$ cat config.mk
export PLATFORM = ihp-sg13g2
export DESIGN_NAME = wb_periph_interconnect
export DESIGN_NICKNAME = d
export VERILOG_FILES = /design/src/rtl/wb_periph_interconnect.sv
export SDC_FILE = /design/constraint.sdc
export NUM_CORES = 1
export LEC_CHECK = 0
export BUFFER_PORTS_ARGS = -buffer_cell sg13g2_buf_4
export CAP_MARGIN = 20
export CORE_UTILIZATION = 44
export CTS_CLUSTER_SIZE = 6
export DETAILED_ROUTE_END_ITERATION = 7
export PLACE_DENSITY = 0.82
export SYNTH_ARGS = -nofsm -noshare
export SYNTH_HDL_FRONTEND = slang
export SYNTH_SLANG_ARGS = --single-unit
export TNS_END_PERCENT = 5
$ cat constraint.sdc
create_clock -name clk -period 1.8 [get_ports clk]
set_input_delay 0.54 -clock clk [delete_from_list [all_inputs] [get_ports clk]]
set_output_delay 0.54 -clock clk [all_outputs]
set_load 0.1 [all_outputs]
$ cat src/rtl/wb_periph_interconnect.sv
// wb_periph_interconnect
// Wishbone classic 1-master -> N_PERIPH-slave interconnect. The slot is
// decoded from addr_i[SEL_LSB +: SEL_W]. The request is registered and driven
// to the selected slave. The slave's ack/data come back as a one-cycle
// ack_o/data_o. Unmapped slots and slaves that never ack are answered with a
// one-cycle err_o.
//
// Ports
//   clk, rst_n                  clock, async active-low reset
//   cyc_i/stb_i/we_i            master request qualifiers
//   sel_i/addr_i/data_i         master byte enables, address, write data
//   data_o/ack_o/err_o          response to master (1-cycle pulses)
//   p_cyc_o/p_stb_o             per-slot cycle/strobe, one-hot or zero
//   p_we_o/p_sel_o/p_addr_o/p_data_o  registered request, shared by all slots
//   p_ack_i/p_data_i            per-slot ack and read data (slot k at [32k+:32])
//
// States
//   IDLE | waiting for cyc_i & stb_i
//   BUSY | strobing the selected slave, counting towards TIMEOUT
//   RESP | ack_o with captured read word
//   ERR  | err_o for unmapped slot or timeout
module wb_periph_interconnect #(
  parameter int N_PERIPH = 8,
  parameter int SEL_W    = 3,
  parameter int SEL_LSB  = 28,
  parameter int TIMEOUT  = 255
) (
  input  logic                  clk,
  input  logic                  rst_n,
  input  logic                  cyc_i,
  input  logic                  stb_i,
  input  logic                  we_i,
  input  logic [3:0]            sel_i,
  input  logic [31:0]           addr_i,
  input  logic [31:0]           data_i,
  output logic [31:0]           data_o,
  output logic                  ack_o,
  output logic                  err_o,
  output logic [N_PERIPH-1:0]   p_cyc_o,
  output logic [N_PERIPH-1:0]   p_stb_o,
  output logic                  p_we_o,
  output logic [3:0]            p_sel_o,
  output logic [31:0]           p_addr_o,
  output logic [31:0]           p_data_o,
  input  logic [N_PERIPH-1:0]   p_ack_i,
  input  logic [32*N_PERIPH-1:0] p_data_i
);

  localparam int CNT_W = (TIMEOUT < 2) ? 1 : $clog2(TIMEOUT);

  typedef enum logic [1:0] {IDLE, BUSY, RESP, ERR} state_e;

  state_e               state_q;
  logic [SEL_W-1:0]     slot_q;
  logic [CNT_W-1:0]     cnt_q;
  logic [N_PERIPH-1:0]  stb_q;
  logic                 we_q;
  logic [3:0]           sel_q;
  logic [31:0]          addr_q;
  logic [31:0]          wdata_q;
  logic [31:0]          rdata_q;
  logic                 ack_q;
  logic                 err_q;

  logic [SEL_W-1:0]     slot_d;
  logic                 slot_mapped;
  logic [N_PERIPH-1:0]  stb_d;
  logic                 ack_sel;
  logic [31:0]          rdata_sel;
  logic                 timeout_hit;

  assign slot_d = addr_i[SEL_LSB +: SEL_W];
  // Compare at 32 bits: N_PERIPH may equal 2**SEL_W, which does not fit SEL_W.
  assign slot_mapped = ({{(32-SEL_W){1'b0}}, slot_d} < 32'(N_PERIPH));
  assign timeout_hit = (cnt_q == CNT_W'(TIMEOUT - 1));

  // stb_d decodes the incoming address; ack/data mux follows the latched slot,
  // so acks from non-selected slots never reach the FSM.
  always_comb begin
    stb_d     = '0;
    ack_sel   = 1'b0;
    rdata_sel = '0;
    for (int k = 0; k < N_PERIPH; k++) begin
      stb_d[k] = (slot_d == SEL_W'(k));
      if (slot_q == SEL_W'(k)) begin
        ack_sel   = p_ack_i[k];
        rdata_sel = p_data_i[32*k +: 32];
      end
    end
  end

  always_ff @(posedge clk or negedge rst_n) begin
    if (!rst_n) begin
      state_q <= IDLE;
      slot_q  <= '0;
      cnt_q   <= '0;
      stb_q   <= '0;
      we_q    <= 1'b0;
      sel_q   <= '0;
      addr_q  <= '0;
      wdata_q <= '0;
      rdata_q <= '0;
      ack_q   <= 1'b0;
      err_q   <= 1'b0;
    end else begin
      // Response outputs are pulses; data_o reads zero except during RESP.
      ack_q   <= 1'b0;
      err_q   <= 1'b0;
      rdata_q <= '0;
      case (state_q)
        IDLE: begin
          if (cyc_i && stb_i) begin
            we_q    <= we_i;
            sel_q   <= sel_i;
            addr_q  <= addr_i;
            wdata_q <= data_i;
            slot_q  <= slot_d;
            cnt_q   <= '0;
            if (slot_mapped) begin
              state_q <= BUSY;
              stb_q   <= stb_d;
            end else begin
              state_q <= ERR;
              err_q   <= 1'b1;
            end
          end
        end
        BUSY: begin
          // Priority: master abort, then slave ack, then timeout.
          if (!cyc_i) begin
            state_q <= IDLE;
            stb_q   <= '0;
          end else if (ack_sel) begin
            state_q <= RESP;
            stb_q   <= '0;
            ack_q   <= 1'b1;
            rdata_q <= rdata_sel;
          end else if (timeout_hit) begin
            state_q <= ERR;
            stb_q   <= '0;
            err_q   <= 1'b1;
          end else begin
            cnt_q <= cnt_q + 1'b1;
          end
        end
        RESP:    state_q <= IDLE;
        ERR:     state_q <= IDLE;
        default: state_q <= IDLE;
      endcase
    end
  end

  assign data_o   = rdata_q;
  assign ack_o    = ack_q;
  assign err_o    = err_q;
  assign p_cyc_o  = stb_q;
  assign p_stb_o  = stb_q;
  assign p_we_o   = we_q;
  assign p_sel_o  = sel_q;
  assign p_addr_o = addr_q;
  assign p_data_o = wdata_q;

endmodule

Yosys cells after proc, flatten, opt, wreduce, memory -nomap -nowiden

Index checks and enable logic that the tools add are counted.

Register bits: 124
Bits of input ports: 337
Logic and storage cells: 86

Add/subtract/negate cells: 1
Eq/ne operators: 23
Multiplexer cells: 41
Reductions and logical operators: 10

Operator list:

| operator            | number |
|---|---|
| $mux 32             | 11 |
| $mux 8              | 8 |
| $pmux 8 s2          | 2 |
| $eq 3x3->1 const B  | 8 |
| $mux 1              | 15 |
| $eq 3x2->1 const B  | 4 |
| $add 8x1->8 const B | 1 |
| $eq 8x8->1 const B  | 1 |
| $mux 2              | 4 |
| $ne 2x2->1 const B  | 4 |
| $eq 3x1->1 const B  | 2 |
| $logic_not 3->1     | 2 |
| $pmux 2 s3          | 1 |
| $reduce_and 5->1    | 1 |
| $eq 2x2->1 const B  | 2 |
| $ne 4x4->1 const B  | 1 |
| $reduce_and 2->1    | 2 |
| $reduce_and 3->1    | 1 |
| $eq 2x1->1 const B  | 1 |
| $logic_not 2->1     | 1 |
| $reduce_bool 2->1   | 1 |
| $reduce_or 2->1     | 1 |
| $logic_and 1x1->1   | 1 |

Logic depth before layout (Yosys ltp)

Gate-level depths: netlist (run 1).

Depth in word-level cells: 12
Gate-level depth with buffers: 9

Least setup slack after synthesis (run 1)

OpenSTA, ideal clock, no wires.

Path type: reg2reg
Start point: reg slot_q[1]
End point: reg stb_q[0] (netlist: p_cyc_o[0])
Arrival: 1497 ps
Setup slack: 183 ps
Cell stages (with the launch flop): 9
Path buffers: 3
Period minus slack after synthesis: 1617 ps
Cell sequence: dfrbpq_1 buf_16 mux2_1 mux2_1 a221oi_1 buf_4 a21oi_2 buf_8 mux2_1

Cells in the longest elaborated chain, start to end: 12
Elaborated cells between the ends (all ways): 21
Classes of those cells: 8 x eq/ne; 11 x mux; 2 x reduce/logical

RTL lines:

| element                | line | text |
|---|---|---|
| from (decl)            | 54   | `logic [SEL_W-1:0] slot_q;` |
| from (signal assigned) | 117  | `slot_q <= slot_d;` |
| $logic_not 3->1        | 85   | `if (slot_q == SEL_W'(k)) begin` |
| $mux 1 (7 in series)   | 85   |  |
| $mux 1 (*)             | 85   |  |
| $mux 8                 | 133  | `end else if (ack_sel) begin` |
| $mux 8                 | 130  | `if (!cyc_i) begin` |
| $pmux 8 s2             | 110  | `case (state_q)` |
| to (signal assigned)   | 121  | `stb_q <= stb_d;` |
| to (decl)              | 56   | `logic [N_PERIPH-1:0] stb_q;` |

Every way passes the cells marked *; elsewhere a longest branch is shown, timed or not.
A chain may end at the register's enable or synchronous reset.

Worst setup path after layout (run 1)

Start point: reg slot_q[0]
End point: reg rdata_q[18] (netlist: data_o[18])

Cells in the longest elaborated chain, start to end: 12
Elaborated cells between the ends (all ways): 27
Classes of those cells: 7 x eq/ne; 19 x mux; 1 x reduce/logical

RTL lines:

| element                                                | line | text |
|---|---|---|
| $logic_not 3->1                                        | 85   |  |
| $mux 32 / $mux 1 (equally long branches) (8 in series) | 85   |  |
| $mux 32 (*)                                            | 133  |  |
| $mux 32 (*)                                            | 130  |  |
| $mux 32 (*)                                            | 110  |  |
| to (signal assigned)                                   | 137  | `rdata_q <= rdata_sel;` |
| to (decl)                                              | 61   | `logic [31:0] rdata_q;` |

Marked as above.

==> results of run 1 <==
[through the flow]
| step | util | cell area (um2) | hold slack, ns |
|---|---|---|---|
| 2_1_floorplan | - | 10900 | 0.287 |
| 3_3_place_gp | 0.728 | 17700 | 0.308 |
| 3_5_place_dp | 0.728 | 17700 | 0.312 |
| 4_1_cts | 0.792 | 19300 | 0.320 |
| 5_1_grt | 0.792 | 19300 | 0.323 |
| 6_report | 0.792 | 19300 | 0.318 |
[worst register-to-register path, stage delays in order (launching register included)]
cell and delay (ns):
dfrbpq_1 0.27, buf_1 0.15, nor3_2 0.31, buf_1 0.27, buf_1 0.14, a22oi_1 0.10
nand4_1 0.10, nor2b_1 0.13
[cells in the mapped netlist (2+ instances only)]
cell type	instances	share of area
nor2_1	8	0.0053
nand4_1	34	0.034
and2_1	7	0.0058
and3_1	6	0.0070
nand3_1	5	0.0041
nand2b_1	13	0.011
buf_4	5	0.0066
nand2_1	12	0.0080
a221oi_1	4	0.0053
nor2_2	3	0.0030
buf_8	6	0.013
mux2_1	78	0.13
a21o_1	5	0.0058
buf_1	41	0.027
a22oi_1	128	0.13
nor3_1	4	0.0033
buf_2	3	0.0025
inv_1	6	0.0030
and4_1	2	0.0027
o21ai_1	6	0.0050
a21oi_1	3	0.0025
nor3_2	5	0.0075
nor2b_1	34	0.028
dfrbpq_1	121	0.54
[per-layer routing]
metal / track usage / vias up / wire length (um) / part of all wire
Metal3: 0.267 / 415 / 21700 / 0.44
Metal4: 0.00973 / 30 / 3150 / 0.064
Metal5: 0.00230 / - / 320 / 0.0065
Metal2: 0.417 / 3557 / 23700 / 0.49
Metal1: - / 3258 / - / -
[power by group through the flow]
stage / sequential (uW) / clock (uW) / combinational (uW)
6_report: 4690 / 3750 / 5100
3_5_place_dp: 4680 / 0 / 4970
3_3_place_gp: 4660 / 0 / 4960
5_1_grt: 4730 / 3870 / 5250
2_1_floorplan: 6500 / 0 / 1440
4_1_cts: 4690 / 3740 / 5060
[sequential cells by signal, summed over array words and instances (netlist names), 2 cells and up]
signal / cells
p_cyc_o: 8
p_data_o: 32
p_sel_o: 4
cnt_q: 8
slot_q: 2
state_q: 2
p_addr_o: 30
data_o: 32
[worst min path at each step]
stage	cells after the start	to
6_report	1	p_addr_o[19]
4_1_cts	1	p_addr_o[6]
2_1_floorplan	2	cnt_q[6]
3_5_place_dp	1	p_data_o[19]
3_3_place_gp	2	cnt_q[6]
5_1_grt	1	p_data_o[19]
[area by class of cell]
| type | instances | area, um2 | area share |
|---|---|---|---|
| Multi-Input combinational cell | 362 | 4380 | 0.228 |
| Inverter | 7 | 39.9 | 0.00207 |
| Sequential cell | 121 | 5930 | 0.308 |
| Clock inverter | 7 | 38.1 | 0.00198 |
| Timing Repair Buffer | 539 | 7370 | 0.382 |
| Clock buffer | 49 | 1500 | 0.0781 |
[kinds of logic (layout without fill, tap and decap cells)]
group | after synthesis | count (layout) | synth area share
simple gates | 136 | 136 | 0.123
xor+xnor | 1 | 1 | 0.00133
buf+inv | 63 | 602 | 0.0571
mux | 78 | 78 | 0.129
compound gates | 147 | 147 | 0.147
flops | 121 | 121 | 0.542
==> metrics.md, run 1 <==
| Metric | Value |
|---|---|
| Final slew viol count | 0 |
| Crit path required time | 2.03 ns |
| Synth Cell Area | 10900 um2 |
| Max incr delay on CP | 0.31 ns |
| Clk slew on worst S/H paths | 0.02 ns |
| Max cap viols | 0 |
| R2r worst-path depth | 7 |
| Crit-path max FO | 8 |
| Design Power | 13500 uW |
| # DRC | 0 |
| I/O Pins | 456 |
| Synth-to-layout area growth | 76.1% |
| Yosys Warn Count | 1 |
| Power share of the sequential group | 0.347 |
| # clock sinks | 121 |
| Die X | 193 um |
| CP Buf/Inv Count | 3 |
| Setup TNS | 0 ns |
| Outcome | finished with violations |
| Max H-tree Level | 5 |
| Switch share | 0.346 |
| RR Startpoint | slot_q[0] |
| Cell family with most CP delay | buffers and inverters |
| Final Setup Violations | 0 |
| Synth Flop Type | dfrbpq_1 |
| Die H | 193 um |
| Number of fill cells | 858 |
| Die area | 37100 um2 |
| Worst path arrival time | 1.83 ns |
| Final Wtd Congestion | 0.611 |
| Commonest non-fill, non-tap cells in the layout | buf_4, a22oi_1, dfrbpq_1 |
| Most common cell on crit path | buf_1 |
| Placed Cells | 1029 |
| Vias per cell | 6.69 |
| Most common cell after layout, fill and taps aside | buf_4 |
| Worst hold start | p_addr_o[19] |
| Syn nets | 883 |
| Num tapcells | 0 |
| GRT Residual Overflow | 0 |
| Pin count of the biggest net entering global routing | 17 |
| Min Tclk post-route | 1.60 ns |
| First-pass GRT wire length | 66700 um |
| Initial Util | 0.450 |
| Routed len/inst | 45.0 um |
| Hold Path Class | flip-flop to flip-flop |
| Clock root buffer | buf_8 |
| Pint | 8860 uW |
| CTS buffer count | 49 |
| Fmax | 624 MHz |
| Core area | 24300 um2 |
| Worst IR drop on VDD | 8720 uV |
| Syn Area/Cell | 20.0 um2 |
| Initial antenna violation count | 0 |
| CTS Buffer Depth | 3 |
| Crit path kind | flip-flop to flip-flop |
| Clock latency on the worst-skew pair | 0.37 ns |
| Leak | 0.552 uW |
| Final HPWL DP | 38100 um |
| Synth Register Bits | 121 |
| Via count | 7260 |
| Post-CTS Setup Bufs | 0 |
| Pre-CTS WS | 0.115 ns |
| RR Endpoint | data_o[18] |
| Sequential fraction of the synthesis area | 0.542 |
| Layout Skew | 0.00903 ns |
| Site Rows | 41 |
| Iter 0 DRT Violations | 630 |
| Pwr dens | 703 nW/um2 |
| Ratio of cells with drive above 1 in the final layout | 0.494 |
| Critical path's slowest cell | nor3_2 |
| Syn Inst Count | 546 |
| Hold_buf cts | 0 |
| Routed wire length | 48900 um |
| Unique masters post-synth | 31 |
| Comb power frac | 0.376 |
| Net switching power | 4680 uW |
| Worst Setup Start Kind | flip-flop |
| Critical path depth in cells | 7 |
| Count of input and output buffers | 455 |
| CP endpoint kind | flip-flop |
| Post-route setup slack | 0.198 ns |
| Fin crit share | 0.890 |
| Clock share of power | 0.277 |
| Failing checks | fanout limit |
| Pre-Repair DR Iteration Count | 5 |
| Slew HR | 0.826 |
| Worst slew pin tran | 0.437 ns |
| Final Non-Filler Cells | 1085 |
| Final Hold Vio Count | 0 |
| ANT cells | 0 |
| CTS tree | built |
| Nets | 1417 |
| Final ANT Viol Nets | 0 |
| Post_cts resized | 0 |
| Vias in the first global route | 7200 |
| Unrepaired setup endpoints after global routing | false |
| Gr usage total | 0.170 |
| Crit path from | slot_q[0] |
| Max-fanout violation count | 1 |
| R2r setup slk | 0.20 ns |
| Crit path cell chain | buf_1 > nor3_2 > buf_1 > buf_1 > a22oi_1 > nand4_1 > nor2b_1 |
| CP endpoint | data_o[18] |
Note: power is estimated with default switching activity, not from simulation.
==> run 2, diff against run 1 <==
CAP_MARGIN = not set   (was 20)
CORE_UTILIZATION = 40   (was 44)
PLACE_DENSITY = 0.88   (was 0.82)
clock period = 1.3 ns   (was 1.8 ns; I/O delays follow)
==> metrics.md, run 2 (synthesis gave the netlist of run 1 again) <==
| Metric | Value |
|---|---|
| Slew HR | 0.909 (was 0.826) |
| Final instance area | 19900 um2 (was 19300 um2) |
| Vias per cell | 6.46 (was 6.69) |
| Max cap viols | 0 (unchanged) |
| Final Non-Filler Cells | 1132 (was 1085) |
| Worst IR drop on VDD | 23300 uV (was 8720 uV) |
| Routed len/inst | 41.4 um (was 45.0 um) |
| Clock root buffer | buf_8 (unchanged) |
| RR Startpoint | slot_q[1] (was slot_q[0]) |
| Crit path from | slot_q[1] (was slot_q[0]) |
| Initial Util | 0.409 (was 0.450) |
| First-pass GRT wire length | 64200 um (was 66700 um) |
| Pwr dens | 951 nW/um2 (was 703 nW/um2) |
| Setup TNS | 0 ns (unchanged) |
| Area of placed instances | 18200 um2 (was 17700 um2) |
| Max H-tree Level | 5 (unchanged) |
| Unrepaired setup endpoints after global routing | true (was false) |
| Pre-CTS WS | -0.145 ns (was 0.115 ns) |
| Leak | 0.667 uW (was 0.552 uW) |
| Gr usage total | 0.149 (was 0.170) |
| Placed Cells | 1059 (was 1029) |
| Clock latency on the worst-skew pair | 0.37 ns (about the same) |
| Worst Setup Start Kind | flip-flop (unchanged) |
| Min Tclk post-route | 1.25 ns (was 1.60 ns) |
| Routed wire length | 46800 um (was 48900 um) |
| Hold Path Class | input port to flip-flop (was flip-flop to flip-flop) |
| Post-route setup slack | 0.0466 ns (was 0.198 ns) |
| Via count | 7311 (was 7260) |
| Commonest non-fill, non-tap cells in the layout | buf_4, a22oi_1, dfrbpq_1 (unchanged) |
| Most common cell after layout, fill and taps aside | buf_4 (unchanged) |
| Initial antenna violation count | 0 (unchanged) |
| Clk slew on worst S/H paths | 0.03 ns (was 0.02 ns) |
| Final Hold Vio Count | 0 (unchanged) |
| Synth-to-layout area growth | 82.3% (was 76.1%) |
| # DRC | 0 (unchanged) |
| CP endpoint kind | flip-flop (unchanged) |
| ANT cells | 0 (unchanged) |
| Worst slew pin tran | 0.228 ns (was 0.437 ns) |
| # clock sinks | 121 (unchanged) |
| Failing checks | fanout limit (unchanged) |
| Fin crit share | 0.964 (was 0.890) |
| Outcome | finished with violations (unchanged) |
| Count of input and output buffers | 455 (unchanged) |
| Die area | 40100 um2 (was 37100 um2) |
| Pin count of the biggest net entering global routing | 17 (unchanged) |
| Crit path kind | flip-flop to flip-flop (unchanged) |
| GRT Residual Overflow | 0 (unchanged) |
| Worst hold start | data_i[15] (was p_addr_o[19]) |
| Nets | 1462 (was 1417) |
| Fmax | 798 MHz (was 624 MHz) |
| Iter 0 DRT Violations | 505 (was 630) |
| CTS tree | built (unchanged) |
| Crit-path max FO | 8 (unchanged) |
| Max-fanout violation count | 1 (unchanged) |
| Final slew viol count | 0 (unchanged) |
| Core area | 26800 um2 (was 24300 um2) |
| Worst path arrival time | 1.50 ns (was 1.83 ns) |
| Fin util | 0.745 (was 0.792) |
| Crit path required time | 1.54 ns (was 2.03 ns) |
| I/O Pins | 456 (unchanged) |
| Ratio of cells with drive above 1 in the final layout | 0.517 (was 0.494) |
| Site Rows | 43 (was 41) |
| Pre-Repair DR Iteration Count | 7 (was 5) |
| Die X | 200 um (was 193 um) |
| Layout Skew | 0.0234 ns (was 0.00903 ns) |
| CTS buffer count | 49 (unchanged) |
| Die H | 200 um (was 193 um) |
| Final Wtd Congestion | 0.614 (was 0.611) |
| Vias in the first global route | 7158 (was 7200) |
| Final ANT Viol Nets | 0 (unchanged) |
| Num tapcells | 0 (unchanged) |
| Final Setup Violations | 0 (unchanged) |
| Final HPWL DP | 37100 um (was 38100 um) |
| CTS Buffer Depth | 3 (unchanged) |
==> run 2: layer usage <==
| metal | vias up | wire (um) | global-route usage |
|---|---|---|---|
| Metal1 | 3351 | - | - |
| Metal2 | 3492 | 24500 | 0.389 |
| Metal3 | 449 | 18700 | 0.211 |
| Metal4 | 19 | 3530 | 0.0169 |
| Metal5 | - | 59 | 0 |
==> run 2: repair_timing <==
item	4_1_cts	5_1_grt
endpoints found under the setup margin	24	37
setup buffers	2	13
hold endpoints to repair	0	0
hold buffers	0	0
gates cloned	0	0
resized for setup	3	9
pin swaps	2	8
==> run 2: area by class of cell <==
type | instances | area, um2
multi-input cells | 362 | 4390
fillers | 1054 | 6820
flip-flops and latches | 121 | 5930
clock inverters | 7 | 38.1
inverters | 7 | 43.5
repair buffers | 584 | 8010
clock buffers | 51 | 1520
==> run 2: worst paths after layout <==
kind / endpoint / slack (ns) / depth (start not counted)
max in group asynchronous: p_data_o[4] / 0.62 / 3
min in group asynchronous: p_data_o[19] / 0.25 / 1
setup / recovery: cnt_q[3] / 0.05 / 7
hold / removal: p_data_o[15] / 0.22 / 2
setup reg to reg: cnt_q[3] / 0.05 / 7
hold reg to reg: p_addr_o[5] / 0.32 / 1
==> run 2: where the power goes <==
group	total, uW	switching [uW]	internal, uW
registers	6490	383	6110
logic	7260	4520	2740
clock network	5210	1530	3680
total	19000	6440	12500
==> run 2: stage by stage <==
stage / total power [uW] / hold slack, ns
final: 19000 / 0.216
after global placement: 13400 / 0.311
after floorplan: 11000 / 0.287
after global routing: 19500 / 0.163
after CTS: 18800 / 0.199
after detailed placement: 13500 / 0.312
==> run 2: critical path, stage by stage, from the launching register on <==
cell and delay, ns:
dfrbpq_2 0.22, mux2_1 0.18, mux2_1 0.12, a221oi_1 0.14, buf_2 0.14, buf_2 0.12, and4_1 0.15, or3_1 0.08
